`config.mk`:
```
export PLATFORM = ihp-sg13g2
export DESIGN_NAME = sram_fifo_checked
export DESIGN_NICKNAME = d
export VERILOG_FILES = /design/src/rtl/sram_fifo_checked_pkg.sv /design/src/rtl/sram_fifo_checked_sram_dp.sv /design/src/rtl/sram_fifo_checked.sv
export SDC_FILE = /design/constraint.sdc
export NUM_CORES = 1
export LEC_CHECK = 0
export ABC_AREA = 1
export ABC_CLOCK_PERIOD_IN_PS = 3600
export BUFFER_PORTS_ARGS = -buffer_cell sg13g2_buf_2
export CORE_ASPECT_RATIO = 1.25
export CORE_MARGIN = 22
export CORE_UTILIZATION = 45
export CTS_CLUSTER_DIAMETER = 150
export CTS_CLUSTER_SIZE = 6
export DETAILED_ROUTE_END_ITERATION = 12
export REMOVE_ABC_BUFFERS = 1
export SKIP_CTS_REPAIR_TIMING = 1
export SLEW_MARGIN = 20
export SYNTH_ARGS = -nofsm -noshare
export SYNTH_HDL_FRONTEND = slang
export SYNTH_SLANG_ARGS = --single-unit
```
`constraint.sdc`:
```
create_clock -name clk -period 3.6 [get_ports clk]
set_input_delay 0.18 -clock clk [delete_from_list [all_inputs] [get_ports clk]]
set_output_delay 0.18 -clock clk [all_outputs]
set_load 0.05 [all_outputs]
```
`src/rtl/sram_fifo_checked_pkg.sv`:
```
// sram_fifo_checked_pkg: shared defaults and pointer sizing for the SRAM-backed FIFO.
package sram_fifo_checked_pkg;

    localparam int DEF_WIDTH = 8;
    localparam int DEF_DEPTH_LOG2 = 3;

    function automatic int ptrWidth(int log2Depth);
        return log2Depth + 1;
    endfunction

endpackage

```
`src/rtl/sram_fifo_checked_sram_dp.sv`:
```
// sram_dp: simple dual-port synchronous RAM with one write port and a registered read port.
module sram_dp #(
    parameter int WIDTH = 8,
    parameter int DEPTH_LOG2 = 3
) (
    input  logic                  clk,
    input  logic                  we,
    input  logic [DEPTH_LOG2-1:0] waddr,
    input  logic [WIDTH-1:0]      wdata,
    input  logic                  re,
    input  logic [DEPTH_LOG2-1:0] raddr,
    output logic [WIDTH-1:0]      rdata
);

    logic [WIDTH-1:0] mem [2**DEPTH_LOG2];

    // Read-before-write when both ports hit the same address.
    always_ff @(posedge clk) begin
        if (we) mem[waddr] <= wdata;
        if (re) rdata <= mem[raddr];
    end

endmodule

```
`src/rtl/sram_fifo_checked.sv`:
```
// sram_fifo_checked: synchronous FIFO over a dual-port SRAM with threshold flags and sticky error flags.
module sram_fifo_checked
    import sram_fifo_checked_pkg::*;
#(
    parameter int WIDTH = DEF_WIDTH,
    parameter int DEPTH_LOG2 = DEF_DEPTH_LOG2,
    parameter int AF_LEVEL = (1 << DEPTH_LOG2) - 1,
    parameter int AE_LEVEL = 1
) (
    input  logic                             clk,
    input  logic                             rst,
    input  logic                             clear,
    input  logic                             wr_en,
    input  logic [WIDTH-1:0]                 wr_data,
    input  logic                             rd_en,
    output logic [WIDTH-1:0]                 rd_data,
    output logic                             rd_valid,
    output logic                             full,
    output logic                             empty,
    output logic                             almost_full,
    output logic                             almost_empty,
    output logic [ptrWidth(DEPTH_LOG2)-1:0]  count,
    output logic                             overflow,
    output logic                             underflow
);

    localparam int PW = ptrWidth(DEPTH_LOG2);

    logic [PW-1:0]    wrPtr, rdPtr;
    logic [WIDTH-1:0] ramQ, lastData;
    logic             wrAcc, rdAcc;

    assign empty = wrPtr == rdPtr;
    assign full = (wrPtr[PW-1] != rdPtr[PW-1]) && (wrPtr[PW-2:0] == rdPtr[PW-2:0]);
    assign count = wrPtr - rdPtr;
    assign almost_full = int'(count) >= AF_LEVEL;
    assign almost_empty = int'(count) <= AE_LEVEL;
    assign rdAcc = rd_en && !empty && !clear;
    assign wrAcc = wr_en && (!full || rdAcc) && !clear;
    // The RAM output is unreset, so a held copy supplies rd_data between reads.
    assign rd_data = rd_valid ? ramQ : lastData;

    always_ff @(posedge clk or negedge rst) begin
        if (!rst) begin
            wrPtr <= '0;
            rdPtr <= '0;
            rd_valid <= 1'b0;
            lastData <= '0;
            overflow <= 1'b0;
            underflow <= 1'b0;
        end else if (clear) begin
            wrPtr <= '0;
            rdPtr <= '0;
            rd_valid <= 1'b0;
            overflow <= 1'b0;
            underflow <= 1'b0;
        end else begin
            if (wrAcc) wrPtr <= wrPtr + PW'(1);
            if (rdAcc) rdPtr <= rdPtr + PW'(1);
            if (rd_valid) lastData <= ramQ;
            rd_valid <= rdAcc;
            overflow <= overflow || (wr_en && full && !rdAcc);
            underflow <= underflow || (rd_en && empty);
        end
    end

    sram_dp #(.WIDTH(WIDTH), .DEPTH_LOG2(DEPTH_LOG2)) uRam (
        .clk   (clk),
        .we    (wrAcc),
        .waddr (wrPtr[PW-2:0]),
        .wdata (wr_data),
        .re    (rdAcc),
        .raddr (rdPtr[PW-2:0]),
        .rdata (ramQ)
    );

endmodule

```
`ihp-sg13g2_excerpts/config.mk`:
```
# Excerpt of ihp-sg13g2/config.mk
# A value set with ?= is a default, which the design's own settings replace.
export DONT_USE_CELLS += \
sg13g2_lgcp_1 \
sg13g2_sighold \
sg13g2_slgcp_1 \
sg13g2_dfrbp_2
export IO_PLACER_V ?= Metal2
export IO_PLACER_H ?= Metal3
export MIN_ROUTING_LAYER    ?= Metal2
export MAX_ROUTING_LAYER    ?= Metal5
```
`ihp-sg13g2_excerpts/tech.lef`:
```
# Excerpt of ihp-sg13g2/lef/sg13g2_tech.lef
LAYER Metal2
  TYPE ROUTING ;
  DIRECTION VERTICAL ;
  PITCH 0.48 ;
  WIDTH 0.20 ;
END Metal2
LAYER Metal3
  TYPE ROUTING ;
  DIRECTION HORIZONTAL ;
  PITCH 0.42 ;
  WIDTH 0.20 ;
END Metal3
LAYER Metal4
  TYPE ROUTING ;
  DIRECTION VERTICAL ;
  PITCH 0.48 ;
  WIDTH 0.20 ;
END Metal4
LAYER Metal5
  TYPE ROUTING ;
  DIRECTION HORIZONTAL ;
  PITCH 0.42 ;
  WIDTH 0.20 ;
END Metal5
# Excerpt of ihp-sg13g2/lef/sg13g2_stdcell.lef
SITE CoreSite
  CLASS CORE ;
  SIZE 0.48 BY 3.78 ;
END CoreSite
```
`ihp-sg13g2_excerpts/setRC.tcl`:
```
# Excerpt of ihp-sg13g2/setRC.tcl
# kohm/um and pF/um, for estimates until the routed wires are extracted.
set_layer_rc -layer Metal2 -resistance 2.53519E-03 -capacitance 1.69121E-04
set_layer_rc -layer Metal3 -resistance 1.54329E-03 -capacitance 1.82832E-04
set_layer_rc -layer Metal4 -resistance 6.31424E-04 -capacitance 1.66454E-04
set_layer_rc -layer Metal5 -resistance 6.84051E-04 -capacitance 8.57431E-05
set_wire_rc -signal -resistance 2.07259E-03 -capacitance 1.73072E-04
set_wire_rc -clock -resistance 2.48603E-03 -capacitance 1.44812E-04
```
`ihp-sg13g2_excerpts/cells.lib`:
```
/* An excerpt, not the whole library; the values are those that the flow read. It holds, for a
   selection of cell families, the type with the most instances after synthesis of run 1. Some cells
   of the worst setup path after layout of run 1 are included. Some of that path's arcs have their
   delay table, with only the index points near the path's slews and loads. Everything else is left
   out. */
/* ihp-sg13g2/lib/sg13g2_stdcell_typ_1p20V_25C.lib */
library (sg13g2_stdcell_typ_1p20V_25C) {
  delay_model : table_lookup;
  capacitive_load_unit (1,pf);
  leakage_power_unit : "1pW";
  time_unit : "1ns";
  voltage_unit : "1V";
  nom_temperature : 25;
  nom_voltage : 1.2;
  operating_conditions (sg13g2_stdcell_typ_1p20V_25C) {
    process : 1;
    temperature : 25;
    voltage : 1.2;
  }
  lu_table_template (TIMING_DELAY_7x7ds1) {
    variable_1 : input_net_transition;
    variable_2 : total_output_net_capacitance;
  }
  cell (sg13g2_buf_1) {
    area : 7.2576;
    pin (X) {
      direction : "output";
      function : "A";
      timing () {
        related_pin : "A";
        timing_sense : positive_unate;
        timing_type : combinational;
        cell_rise (TIMING_DELAY_7x7ds1) {
          index_1 ("0.0186, 0.0966, 0.174, 0.3294");
          index_2 ("0.0234, 0.039, 0.0648");
          values ( \
            "0.115315, 0.158891, 0.230819", \
            "0.149228, 0.192875, 0.26469", \
            "0.170779, 0.214343, 0.286279", \
            "0.202704, 0.246186, 0.317797" \
          );
        }
      }
    }
    pin (A) {
      direction : "input";
      capacitance : 0.00226339;
    }
  }
  cell (sg13g2_dfrbpq_1) {
    area : 48.9888;
    cell_leakage_power : 510.516;
    pin (Q) {
      direction : "output";
      function : "IQ";
      timing () {
        related_pin : "CLK";
        timing_sense : non_unate;
        timing_type : rising_edge;
        cell_rise (TIMING_DELAY_7x7ds1) {
          index_1 ("0.0186, 0.0966");
          index_2 ("0.039, 0.0648");
          values ( \
            "0.264872, 0.336742", \
            "0.303134, 0.374646" \
          );
        }
      }
    }
    pin (CLK) {
      direction : "input";
      capacitance : 0.00276968;
    }
    pin (D) {
      direction : "input";
      capacitance : 0.00141962;
    }
    pin (RESET_B) {
      direction : "input";
      capacitance : 0.00508666;
    }
    ff (IQ,IQN) {
      clear : "RESET_B'";
      clocked_on : "CLK";
      next_state : "D";
    }
  }
  cell (sg13g2_nand2_1) {
    area : 7.2576;
    cell_leakage_power : 81.2456;
    pin (Y) {
      direction : "output";
      function : "!(A*B)";
    }
    pin (A) {
      direction : "input";
      capacitance : 0.00288593;
    }
    pin (B) {
      direction : "input";
      capacitance : 0.00297812;
    }
  }
  cell (sg13g2_nand3_1) {
    area : 9.072;
    pin (Y) {
      direction : "output";
      function : "!(A*B*C)";
      timing () {
        related_pin : "A";
        timing_sense : negative_unate;
        timing_type : combinational;
        cell_fall (TIMING_DELAY_7x7ds1) {
          index_1 ("0.0966, 0.174");
          index_2 ("0.039, 0.0648");
          values ( \
            "0.310674, 0.464647", \
            "0.347774, 0.502035" \
          );
        }
      }
    }
    pin (A) {
      direction : "input";
      capacitance : 0.00287977;
    }
    pin (B) {
      direction : "input";
      capacitance : 0.00300949;
    }
    pin (C) {
      direction : "input";
      capacitance : 0.00297917;
    }
  }
  cell (sg13g2_nor3_2) {
    area : 16.3296;
    pin (Y) {
      direction : "output";
      function : "!(A+B+C)";
      timing () {
        related_pin : "C";
        timing_sense : negative_unate;
        timing_type : combinational;
        cell_rise (TIMING_DELAY_7x7ds1) {
          index_1 ("0.0186, 0.0966, 0.174");
          index_2 ("0.001, 0.0468");
          values ( \
            "0.0462979, 0.253526", \
            "0.0695274, 0.282839", \
            "0.0837911, 0.313448" \
          );
        }
      }
    }
    pin (A) {
      direction : "input";
      capacitance : 0.00575969;
    }
    pin (B) {
      direction : "input";
      capacitance : 0.0057518;
    }
    pin (C) {
      direction : "input";
      capacitance : 0.00557185;
    }
  }
  cell (sg13g2_o21ai_1) {
    area : 9.072;
    cell_leakage_power : 126.64;
    pin (Y) {
      direction : "output";
      function : "!((A1+A2)*B1)";
    }
    pin (A1) {
      direction : "input";
      capacitance : 0.00337155;
    }
    pin (A2) {
      direction : "input";
      capacitance : 0.0033406;
    }
    pin (B1) {
      direction : "input";
      capacitance : 0.00320963;
    }
  }
  cell (sg13g2_xnor2_1) {
    area : 14.5152;
    pin (Y) {
      direction : "output";
      function : "!(A^B)";
      timing () {
        related_pin : "B";
        timing_sense : non_unate;
        timing_type : combinational;
        cell_fall (TIMING_DELAY_7x7ds1) {
          index_1 ("0.174, 0.3294");
          index_2 ("0.001, 0.0234, 0.039");
          values ( \
            "0.0833229, 0.204682, 0.272579", \
            "0.103702, 0.256029, 0.332223" \
          );
        }
      }
    }
    pin (A) {
      direction : "input";
      capacitance : 0.00562179;
    }
    pin (B) {
      direction : "input";
      capacitance : 0.00508831;
    }
  }
}
```
Word level (Yosys, flattened, before mapping)
Memories as Yosys holds them, arrays and structs flattened. A register that Yosys moved wholly into a read port is not among the register bits.
Index checks and enable logic that the tools add are counted.

word-level totals
  register bits after elaboration = 19
  bits in writable memories = 64
  input port bits = 13
  output and inout port bits = 19
  logic and storage cells = 42
  memories = 1

operators by class
  $add $sub $neg = 3
  magnitude comparators = 2
  equality and inequality tests = 3
  multiplexer cells = 10
  reductions and logical operators = 17

memory list
  name      words  bits a word  rd ports  clocked after Yosys merged registers in  write ports  line                             source
  uRam.mem  8      8            1         1                                        1            sram_fifo_checked_sram_dp.sv:15  logic [WIDTH-1:0] mem [2**DEPTH_LOG2];

operators by type and width
  kind                                                               count
  two-way mux 4 bit                                                  4
  adder 4 x 1 -> 4 bit, second input constant                        2
  logical AND 1 bit                                                  8
  two-way mux 8 bit                                                  1
  two-way mux 1 bit                                                  5
  equality test 4 bit                                                1
  greater-or-equal comparator 4 x 3 -> 1 bit, second input constant  1
  less-or-equal comparator 4 x 1 -> 1 bit, second input constant     1
  logical NOT 1 bit                                                  4
  nonzero test 2 bit                                                 2
  subtractor 4 bit                                                   1
  equality test 3 bit                                                1
  logical OR 1 bit                                                   3
  inequality test 1 bit                                              1

Longest topological paths before layout
Gate-level depths: netlist of run 1.

  depth after elaboration = 9
  mapped depth = 10

Cells and area by module
From an unflattened synthesis of run 1, not the netlist that was laid out.

second synthesis, totals
  cell total of the unflattened synthesis = 579
  area, all modules = 8498.6 µm²

by module, submodules not included
  module             instances  cells each  area each (µm²)  seq. area each (µm²)
  sram_dp            1          440         6580.8           3527.2
  sram_fifo_checked  1          139         1917.8           930.8

Least setup slack after synthesis of run 1
No wires, ideal clock.

  kind = flip-flop to output port
  start point = register rdPtr[0]
  end point = output port almost_full
  data arrival time = 1.402 ns
  required time = 3.420 ns
  slack = 2.018 ns
  cell stages (with the launch flop) = 9
  path through = dfrbpq_1 > buf_2 > inv_1 > nor2_1 > nor2b_1 > a21oi_1 > xnor2_1 > nand3_1 > nand2_1

between the ends
  cells in the longest elaborated chain, start to end = 2

ends and longest elaborated chain
  what                                        line                     source
  start, declared                             sram_fifo_checked.sv:29  logic [PW-1:0] wrPtr, rdPtr;
  start signal, assigned                      sram_fifo_checked.sv:59  if (rdAcc) rdPtr <= rdPtr + PW'(1);
  subtractor 4 bit                            sram_fifo_checked.sv:35  assign count = wrPtr - rdPtr;
  via count[2]                                sram_fifo_checked.sv:22  output logic [ptrWidth(DEPTH_LOG2)-1:0] count,
  greater-or-equal comparator 4 x 3 -> 1 bit  sram_fifo_checked.sv:36  assign almost_full = int'(count) >= AF_LEVEL;
  end, declared                               sram_fifo_checked.sv:20  output logic almost_full,

The timed path passes the listed nets, and every way through them passes these cells.

Worst setup path after layout of run 1
  start point = register rdPtr[0]
  end point = memory uRam.mem[6][6]

between the ends
  cells in the longest elaborated chain, start to end = 9

ends and longest elaborated chain
  what                                       line                             source
  equality test 4 bit                        sram_fifo_checked.sv:33          assign empty = wrPtr == rdPtr;
  logical NOT 1 bit                          sram_fifo_checked.sv:38          assign rdAcc = rd_en && !empty && !clear;
  logical AND 1 bit (2 in series)            sram_fifo_checked.sv:38
  logical OR 1 bit *                         sram_fifo_checked.sv:39          assign wrAcc = wr_en && (!full || rdAcc) && !clear;
  logical AND 1 bit * (2 in series)          sram_fifo_checked.sv:39
  two-way mux 1 bit *                        sram_fifo_checked_sram_dp.sv:19  if (we) mem[waddr] <= wdata;
  two-way mux 1 bit (not written as such) *  sram_fifo_checked_sram_dp.sv:19
  end, declared                              sram_fifo_checked_sram_dp.sv:15

Mark *: on every way between the ends. The rest lies on a longest branch, timed or not.

Cells and area after synthesis of run 1, for the excerpt's cell types
cells by type
  cell type         count  area (µm²)
  dfrbpq_1          91     4458.0
  nand2_1           89     645.9
  o21ai_1           35     317.5
  buf_1             30     217.7
  nand3_1           11     99.8
  xnor2_1           7      101.6
  nor3_2            1      16.3
  other types (17)  261    2937.4
  all cells         525    8794.3

Slew, load and delay along the final worst setup path of run 1
With extracted wires. A load is pins plus wire; the timer also models wire resistance, so a delay can differ from the table's value at that load.

launch
  kind = flip-flop to flip-flop
  clock arrival at the launching flip-flop = 0.2999 ns

arcs
  cell type  arc       edge in and out  wire delay to the input (ns)  input transition (ns)  load capacitance (pF)  arc delay (ns)  output arrival (ns)
  dfrbpq_1   CLK -> Q  rise -> rise     0.0000                        0.0286                 0.0454                 0.2872          0.5871
  xnor2_1    B -> Y    rise -> fall     0.0004                        0.1885                 0.0128                 0.1503          0.7378
  nand3_1    C -> Y    fall -> rise     0.0001                        0.1009                 0.0180                 0.1225          0.8603
  a221oi_1   C1 -> Y   rise -> fall     0.0002                        0.1005                 0.0177                 0.1061          0.9666
  nor3_2     C -> Y    fall -> rise     0.0001                        0.1415                 0.0297                 0.2172          1.1838
  buf_1      A -> X    rise -> rise     0.0006                        0.2231                 0.0281                 0.1939          1.3783
  buf_1      A -> X    rise -> rise     0.0004                        0.1216                 0.0252                 0.1611          1.5398
  buf_1      A -> X    rise -> rise     0.0004                        0.1094                 0.0324                 0.1777          1.7179
  nand3_1    A -> Y    rise -> fall     0.0006                        0.1380                 0.0621                 0.4678          2.1862
  nand2_2    A -> Y    fall -> rise     0.0012                        0.5207                 0.0040                 0.0786          2.2661
  nand2_1    A -> Y    rise -> fall     0.0000                        0.0852                 0.0040                 0.0641          2.3302

end of the path
  data arrival time = 2.3302 ns
  required time = 3.7776 ns
  slack = 1.4474 ns

==> results of run 1 <==
## cells in the final DEF, fill, tap and decap left out, drive strengths merged
cell	count
a21o	8
a21oi	18
a221oi	15
a22oi	2
buf	94
dfrbpq	91
inv	36
mux2	22
nand2	146
nand2b	1
nand3	11
nand3b	1
nand4	56
nor2	23
nor2b	3
nor3	3
o21ai	35
tiehi	72
xnor2	7
## area by class of cell
class                   instances  area share [%]
repair buffers                 77            6.10
multi-input cells             351            35.2
tie cells                      72            5.18
inverters                      31            1.67
flip-flops and latches         91            44.2
clock inverters                 5           0.270
clock buffers                  17            7.43
## cells by family after synthesis
logic type	synth area share, %
xor gates and xnor gates	1.16
and+or+nand+nor	25.3
AOI/OAI and AO/OA	9.35
other	0.0825
buffers and inverters	8.87
muxes	4.54
DFF	50.7
## per-stage QoR
| stage | setup slack, ns | hold slack, ns | power [mW] | instances | util (%) |
|---|---|---|---|---|---|
| 2_1_floorplan | 0.857 | 0.236 | 2.63 | 545 | - |
| 3_3_place_gp | 1.61 | 0.276 | 2.93 | 622 | 48.2 |
| 3_5_place_dp | 1.47 | 0.278 | 2.95 | 622 | 48.2 |
| 4_1_cts | 1.46 | 0.0278 | 3.94 | 644 | 52.2 |
| 5_1_grt | 1.26 | 0.0115 | 4.10 | 644 | 52.2 |
| 6_report | 1.45 | 0.0341 | 3.92 | 644 | 52.2 |
## per-layer routing
layer,global-route usage (%),wire length (µm)
Metal2,17.0,8210
Metal3,9.91,6880
Metal4,0.190,672
Metal5,0,0
## worst max-delay path: stages, from the launching register on
cell and delay [ns]:
dfrbpq_1 0.29, xnor2_1 0.15, nand3_1 0.12, a221oi_1 0.11, nor3_2 0.22, buf_1 0.19
buf_1 0.16, buf_1 0.18, nand3_1 0.47, nand2_2 0.08, nand2_1 0.06
## cells in the mapped netlist
cell	instances	share of area (%)
dfrbpq_1	91	51
nor2b_1	3	0.31
a22oi_1	2	0.25
tiehi	1	0.083
a21oi_1	18	1.9
nor3_1	2	0.21
nand3_1	11	1.1
nand4_1	56	6.9
nand2_1	89	7.3
nor3_2	1	0.19
buf_4	8	1.3
inv_1	31	1.9
buf_8	11	3.0
nand2b_1	1	0.10
nand3b_1	1	0.14
buf_2	2	0.21
xnor2_1	7	1.2
buf_1	30	2.5
nand2_2	57	7.1
o21ai_1	35	3.6
a221oi_1	15	2.5
mux2_1	22	4.5
a21o_1	8	1.2
nor2_1	23	1.9
## power breakdown
group / switching [mW] / internal (mW)
registers: 0.137 / 1.80
logic: 0.628 / 0.369
clock network: 0.308 / 0.669
## final timing paths
| check | start | to | slack [ns] |
|---|---|---|---|
| worst max-delay path | rdPtr[0] | uRam.mem[6][6] | 1.45 |
| worst min-delay path | clear | overflow | 0.03 |
| worst max register to register | rdPtr[0] | uRam.mem[6][6] | 1.45 |
| worst min register to register | overflow | overflow | 0.28 |
| max in group asynchronous | rst | lastData[3] | 2.94 |
| min in group asynchronous | rst | wrPtr[3] | 0.11 |
## sequential cells by signal, summed over array words and instances, names as in the netlist
name        flops
overflow        1
rdPtr           4
underflow       1
uRam.mem       64
uRam.rdata      8
wrPtr           4
rd_valid        1
lastData        8
==> reports/metrics.yaml, run 1 <==
critical_path:
  crit_type: "flop to flop"
  arrival_ns: 2.33
  startpoint_type: "flop"
  critPathMaxFanout: 8
  cp-end-kind: "flop"
  worst-r2r-cell-count: 10
  required_ns: 3.78
clock_tree:
  clock_path_buffers: 2
  cts_tree: "done"
  numCtsBuffers: 17
  root_buffer: "buf_8"
  clkTransAtPathRegs_ns: 0.03
  htreeDepth: 4
  cts_sinks: 91
  insertion_delay_ns: 0.30
placed_design:
  gp_congestion: 0.487
  placed_area_um2: 9310
  dpl.hpwl_um: 12200
  port_buffers: 31
yosys:
  yosysSeqAreaShare_pct: 50.7
  ys_types: 24
  ys_ff_latch: 91
  ys_warn_count: 1
  avgSynthCellArea_um2: 16.8
  syn_area_um2: 8790
  syn_inst: 525
finish:
  drive_above_1_share_pct: 16.5
  fin_area_um2: 10100
  num_antenna_cells: 0
  area_growth_pct: 14.7
  fill_cells: 1099
  fin_nets: 654
  multi_input_area_um2: 3550
  final-seq-area_um2: 4460
floorplan:
  num_rows: 41
  initial_core_util_pct: 45.5
  nWellTaps: 0
  chipHeight_um: 200
  dieWidth_um: 169
  io_pins: 32
  core_um2: 19300
  die-area_um2: 33900
drt:
  routed_via_density: 6.06
  drc: 0
  num_vias: 3901
  drt-total-wl_um: 15800
  drtIter0Drc: 279
  drtAntennaViolNets: 0
  first_pass_iters: 4
  wl_per_cell_um: 24.5
global_route:
  antenna_found_initial: 0
  grt_max_degree: 17
  grt_usage_pct: 6.56
  grt_pass1_vias: 3897
  gr-total-overflow: 0
  grt_pass1_wl_um: 25100
run_status:
  violations: "max-fanout violations"
  status: "complete, but fails checks"
sta:
  skew_ns: 0.00955
  fmax_ghz: 0.465
  fanout_violations: 1
  fin_tns_setup_ns: 0
  final_max_slew_viol_count: 0
  fin_crit_sh_pct: 59.8
  rsz0062_at_grt: "false"
  hold_viol: 0
  relSlewSlack_pct: 75.8
  timing.final.crit_period_ns: 2.15
  tightest_slew_ns: 0.607
  setup_viol: 0
power:
  irDropWorstVdd_uv: 7240
  power_density_nw_per_um2: 388
  p_leak_nw: 630
hold_path:
  hold_class: "primary input to flop"
  hold_path_depth: 2
job:
  drv_cap: 0
No activity file was read; power rests on OpenSTA's default activity.
==> run 2, diff against run 1 <==
--- a/config.mk
+++ b/config.mk
@@ -6,7 +6,7 @@
 export NUM_CORES = 1
 export LEC_CHECK = 0
 export ABC_AREA = 1
-export ABC_CLOCK_PERIOD_IN_PS = 3600
+export ABC_CLOCK_PERIOD_IN_PS = 1900
 export BUFFER_PORTS_ARGS = -buffer_cell sg13g2_buf_2
 export CORE_ASPECT_RATIO = 1.25
 export CORE_MARGIN = 22
@@ -14,6 +14,7 @@
 export CTS_CLUSTER_DIAMETER = 150
 export CTS_CLUSTER_SIZE = 6
 export DETAILED_ROUTE_END_ITERATION = 12
+export PLACE_DENSITY = 0.66
 export REMOVE_ABC_BUFFERS = 1
 export SKIP_CTS_REPAIR_TIMING = 1
 export SLEW_MARGIN = 20
==> constraint.sdc (replaced) <==
create_clock -name clk -period 1.9 [get_ports clk]
set_input_delay 0.095 -clock clk [delete_from_list [all_inputs] [get_ports clk]]
set_output_delay 0.095 -clock clk [all_outputs]
set_load 0.05 [all_outputs]
==> run 2 against run 1 <==
The flow still finishes with violations (max-fanout violations). Critical path depth down 2. Maximum frequency increased by 25%. Register-to-register slack got worse by 1.3 ns. Die area unchanged. Global-route usage grew 0.33 points. Worst hold slack worse by 0.021 ns. Critical endpoint is now uRam.mem[0][4].
==> reports/metrics.yaml, run 2 (same netlist as run 1, synthesis figures left out) <==
run_status:
  status: "complete, but fails checks"
  violations: "max-fanout violations"
sta:
  fmax_ghz: 0.580
  fin_tns_setup_ns: 0
  final_max_slew_viol_count: 0
  hold_viol: 0
  relSlewSlack_pct: 75.6
  fanout_violations: 1
  fin_crit_sh_pct: 90.7
  setup_slack_ns: 0.177
  timing.final.crit_period_ns: 1.72
  skew_ns: 0.00933
  rsz0062_at_grt: "false"
  tightest_slew_ns: 0.612
  setup_viol: 0
critical_path:
  crit_path_start: "wrPtr[0]"
  crit_type: "flop to flop"
  required_ns: 2.07
  startpoint_type: "flop"
  r2r_start: "wrPtr[0]"
  critPathMaxFanout: 8
  cp-end-kind: "flop"
  arrival_ns: 1.89
global_route:
  grt_pass1_vias: 4028
  grt_usage_pct: 6.88
  gr-total-overflow: 0
  grt_pass1_wl_um: 26400
  antenna_found_initial: 0
  grt_max_degree: 17
finish:
  largest_reg_flops: 64
  area_growth_pct: 16.2
  final_common_cell: "dfrbpq_1"
  fin_area_um2: 10200
  top_regs: "uRam.mem (64), lastData (8), uRam.rdata (8)"
  final_cell_mix: "91 x dfrbpq_1, 89 x nand2_1, 72 x tiehi"
  regMostFlops: "uRam.mem"
  final_util_pct: 52.9
  num_antenna_cells: 0
  drive_above_1_share_pct: 17.5
  fin_nets: 666
placed_design:
  dpl.hpwl_um: 12800
  port_buffers: 31
  placed_area_um2: 9360
  gp_congestion: 0.495
  post-place-ws_ns: 0.151
floorplan:
  initial_core_util_pct: 45.5
  io_pins: 32
  nWellTaps: 0
  die-area_um2: 33900
  chipHeight_um: 200
  num_rows: 41
  core_um2: 19300
  dieWidth_um: 169
power:
  irDropWorstVdd_uv: 32000
  finalPower_mw: 7.44
  p_leak_nw: 620
  power_density_nw_per_um2: 728
clock_tree:
  clkTransAtPathRegs_ns: 0.03
  numCtsBuffers: 17
  htreeDepth: 4
  root_buffer: "buf_8"
  insertion_delay_ns: 0.30
  clock_path_buffers: 2
  cts_tree: "done"
  cts_sinks: 91
drt:
  drc: 0
  drtAntennaViolNets: 0
  wl_per_cell_um: 25.0
  routed_via_density: 5.97
  num_vias: 3917
  first_pass_iters: 4
  drt-total-wl_um: 16400
  drtIter0Drc: 327
hold_path:
  min-delay-start: "rd_en"
  hold_class: "primary input to flop"
job:
  drv_cap: 0
[run 2: changes by cell type in the layout (fill, tap and decap cells not counted), sizes merged]
cell	change
dlygate4sd3	+2
buf	+10
[run 2: final timing paths]
kind | to | slack [ns] | cells after the start
max in group asynchronous | lastData[5] | 1.56 | 2
worst max-delay path | uRam.mem[0][4] | 0.18 | 8
worst min-delay path | underflow | 0.01 | 3
min in group asynchronous | rdPtr[0] | 0.04 | 1
worst min register to register | uRam.mem[1][6] | 0.29 | 2
worst max register to register | uRam.mem[0][4] | 0.18 | 8
[run 2: worst max-delay path, cell delays in order (launching register included)]
cell and delay, ns:
dfrbpq_1 0.26, xnor2_1 0.15, nand3_1 0.12, a221oi_1 0.08
nor3_2 0.24, buf_2 0.19, nand3_1 0.42, nand2_2 0.08
nand2_1 0.07
[run 2: metrics by stage]
step | hold WS, ns | std cells
floorplan | 0.151 | 545
global placement | 0.257 | 628
detailed placement | 0.260 | 628
CTS | -0.0611 | 650
global route | 0.00745 | 656
finish | 0.0130 | 656
[run 2: where the power goes]
group	internal (mW)	switching, mW	total (mW)
Clock	1.27	0.587	1.85
Combinational	0.707	1.21	1.92
Sequential	3.42	0.248	3.67
Total	5.39	2.05	7.44
[run 2: area by class of cell]
class	instances	area, µm²
fill	1115	9120
sequential	91	4460
multi-input combinational	351	3550
clock buffer	17	749
timing repair buffer	89	746
tie	72	523
inverter	31	171
clock inverter	5	27.2
[run 2: per-layer routing]
layer	wire, µm	vias to the layer above	track usage (%)	part of all wire (%)
Metal1	-	2053	-	-
Metal2	8880	1775	17.8	54
Metal3	7010	89	10.5	43
Metal4	480	0	0.122	2.9
Metal5	0	-	0	0
==> run 3, diff against run 2 <==
--- a/config.mk
+++ b/config.mk
@@ -14,7 +14,7 @@
 export CTS_CLUSTER_DIAMETER = 150
 export CTS_CLUSTER_SIZE = 6
 export DETAILED_ROUTE_END_ITERATION = 12
-export PLACE_DENSITY = 0.66
+export PLACE_DENSITY = 0.69
 export REMOVE_ABC_BUFFERS = 1
 export SKIP_CTS_REPAIR_TIMING = 1
 export SLEW_MARGIN = 20
==> run 3 against run 2 <==
The run still ends with max-fanout violations unresolved. Clock skew decreased by 0.0052 ns. Sequential share of layout area is essentially flat. Non-clock buffer count is the same. Cell area barely moved. Total power shrank 0.25%. Routed wire length fell by 5.5%. Core utilization about the same. Critical endpoint is now almost_empty. Via count down 1.6%. Count of clock-buffer cells in the layout did not move. Cell count did not move. Maximum frequency down 0.56%. First-iteration DRC count shrank 13%.
==> reports/metrics.yaml, run 3 (same netlist as run 1, synthesis figures left out) <==
floorplan:
  dieWidth_um: 169
  io_pins: 32
  nWellTaps: 0
  core_um2: 19300
  initial_core_util_pct: 45.5
  num_rows: 41
  chipHeight_um: 200
  die-area_um2: 33900
drt:
  wl_per_cell_um: 23.6
  first_pass_iters: 4
  drt-total-wl_um: 15500
  drtAntennaViolNets: 0
  drtIter0Drc: 286
  drc: 0
  routed_via_density: 5.88
  num_vias: 3856
sta:
  fin_tns_setup_ns: 0
  fin_crit_sh_pct: 91.2
  hold_ws_ns: 0.0352
  hold_viol: 0
  setup_viol: 0
  timing.final.crit_period_ns: 1.73
  relSlewSlack_pct: 76.7
  skew_ns: 0.00410
  tightest_slew_ns: 0.583
  setup_slack_ns: 0.167
  final_max_slew_viol_count: 0
  fanout_violations: 1
  fmax_ghz: 0.577
clock_tree:
  clock_path_buffers: 2
  htreeDepth: 4
  insertion_delay_ns: 0.30
  cts_sinks: 91
  numCtsBuffers: 17
  clkTransAtPathRegs_ns: 0.03
  root_buffer: "buf_8"
  cts_tree: "done"
finish:
  top_regs: "uRam.mem (64), lastData (8), uRam.rdata (8)"
  largest_reg_flops: 64
  regMostFlops: "uRam.mem"
  drive_above_1_share_pct: 16.9
  finalNonFillerCells: 656
  final_cell_mix: "91 x dfrbpq_1, 89 x nand2_1, 72 x tiehi"
  final_common_cell: "dfrbpq_1"
  fin_nets: 666
  num_antenna_cells: 0
  area_growth_pct: 16.3
global_route:
  gr-usage-metal3_pct: 9.69
  metal2_usage_pct: 17.6
  grt_pass1_wl_um: 25300
  gr-total-overflow: 0
  antenna_found_initial: 0
  grt_usage_pct: 6.58
  metal4_usage_pct: 0.0679
  grt_pass1_vias: 4028
  grt_max_degree: 17
  grt-busiest-layer: "Metal2"
placed_design:
  gp_congestion: 0.470
  dpl.hpwl_um: 11900
  port_buffers: 31
  dpl.cell_count: 631
  post-place-ws_ns: 0.240
job:
  drv_cap: 0
critical_path:
  arrival_ns: 1.64
  cp-end-kind: "output port"
  startpoint_type: "flop"
  crit_type: "flop to output port"
  critPathMaxFanout: 7
  required_ns: 1.80
hold_path:
  hold_class: "primary input to flop"
power:
  power_density_nw_per_um2: 726
  p_leak_nw: 622
  irDropWorstVdd_uv: 18000
  finalPower_mw: 7.43
run_status:
  violations: "max-fanout violations"
  status: "complete, but fails checks"
==> run 3: final cells by class <==
class	instances	area, µm²
clock buffer	17	749
clock inverter	5	27.2
fill	1097	9120
inverter	31	169
multi-input combinational	351	3550
sequential	91	4460
tie	72	523
timing repair buffer	89	749
==> run 3: final timing paths <==
kind | from | to | slack (ns) | cells past startpoint
setup / recovery | rdPtr[0] | almost_empty | 0.17 | 10
hold / removal | wr_data[1] | uRam.mem[7][1] | 0.04 | 3
setup reg to reg | wrPtr[0] | uRam.mem[1][6] | 0.21 | 9
hold reg to reg | uRam.mem[1][3] | uRam.mem[1][3] | 0.29 | 2
max in group asynchronous | rst | lastData[0] | 1.55 | 2
min in group asynchronous | rst | underflow | 0.05 | 1
==> run 3: layer usage <==
metal / vias up / wire length, µm
Metal5: - / 0
Metal4: 0 / 484
Metal3: 71 / 6550
Metal2: 1732 / 8430
Metal1: 2053 / -
==> run 3: through the flow <==
| step | cell area, µm² | utilization (%) |
|---|---|---|
| finish | 10200 | 52.9 |
| global route | 10200 | 52.9 |
| CTS | 10200 | 52.6 |
| detailed placement | 9400 | 48.6 |
| global placement | 9400 | 48.6 |
| floorplan | 8700 | - |
==> run 3: worst max-delay path, stage by stage (launching register included) <==
cell and delay (ns):
dfrbpq_1 0.20, buf_2 0.16, inv_1 0.14, nor2_1 0.14, nor2b_1 0.06, a21oi_1 0.11, nand2_1 0.07, nand2_1 0.05
xnor2_1 0.13, a21o_1 0.14, buf_2 0.14
==> run 3: where the power goes <==
| group | total, mW | internal, mW | switching, mW |
|---|---|---|---|
| Sequential | 3.66 | 3.42 | 0.239 |
| Combinational | 1.92 | 0.720 | 1.20 |
| Clock | 1.85 | 1.27 | 0.584 |
| Total | 7.43 | 5.41 | 2.02 |
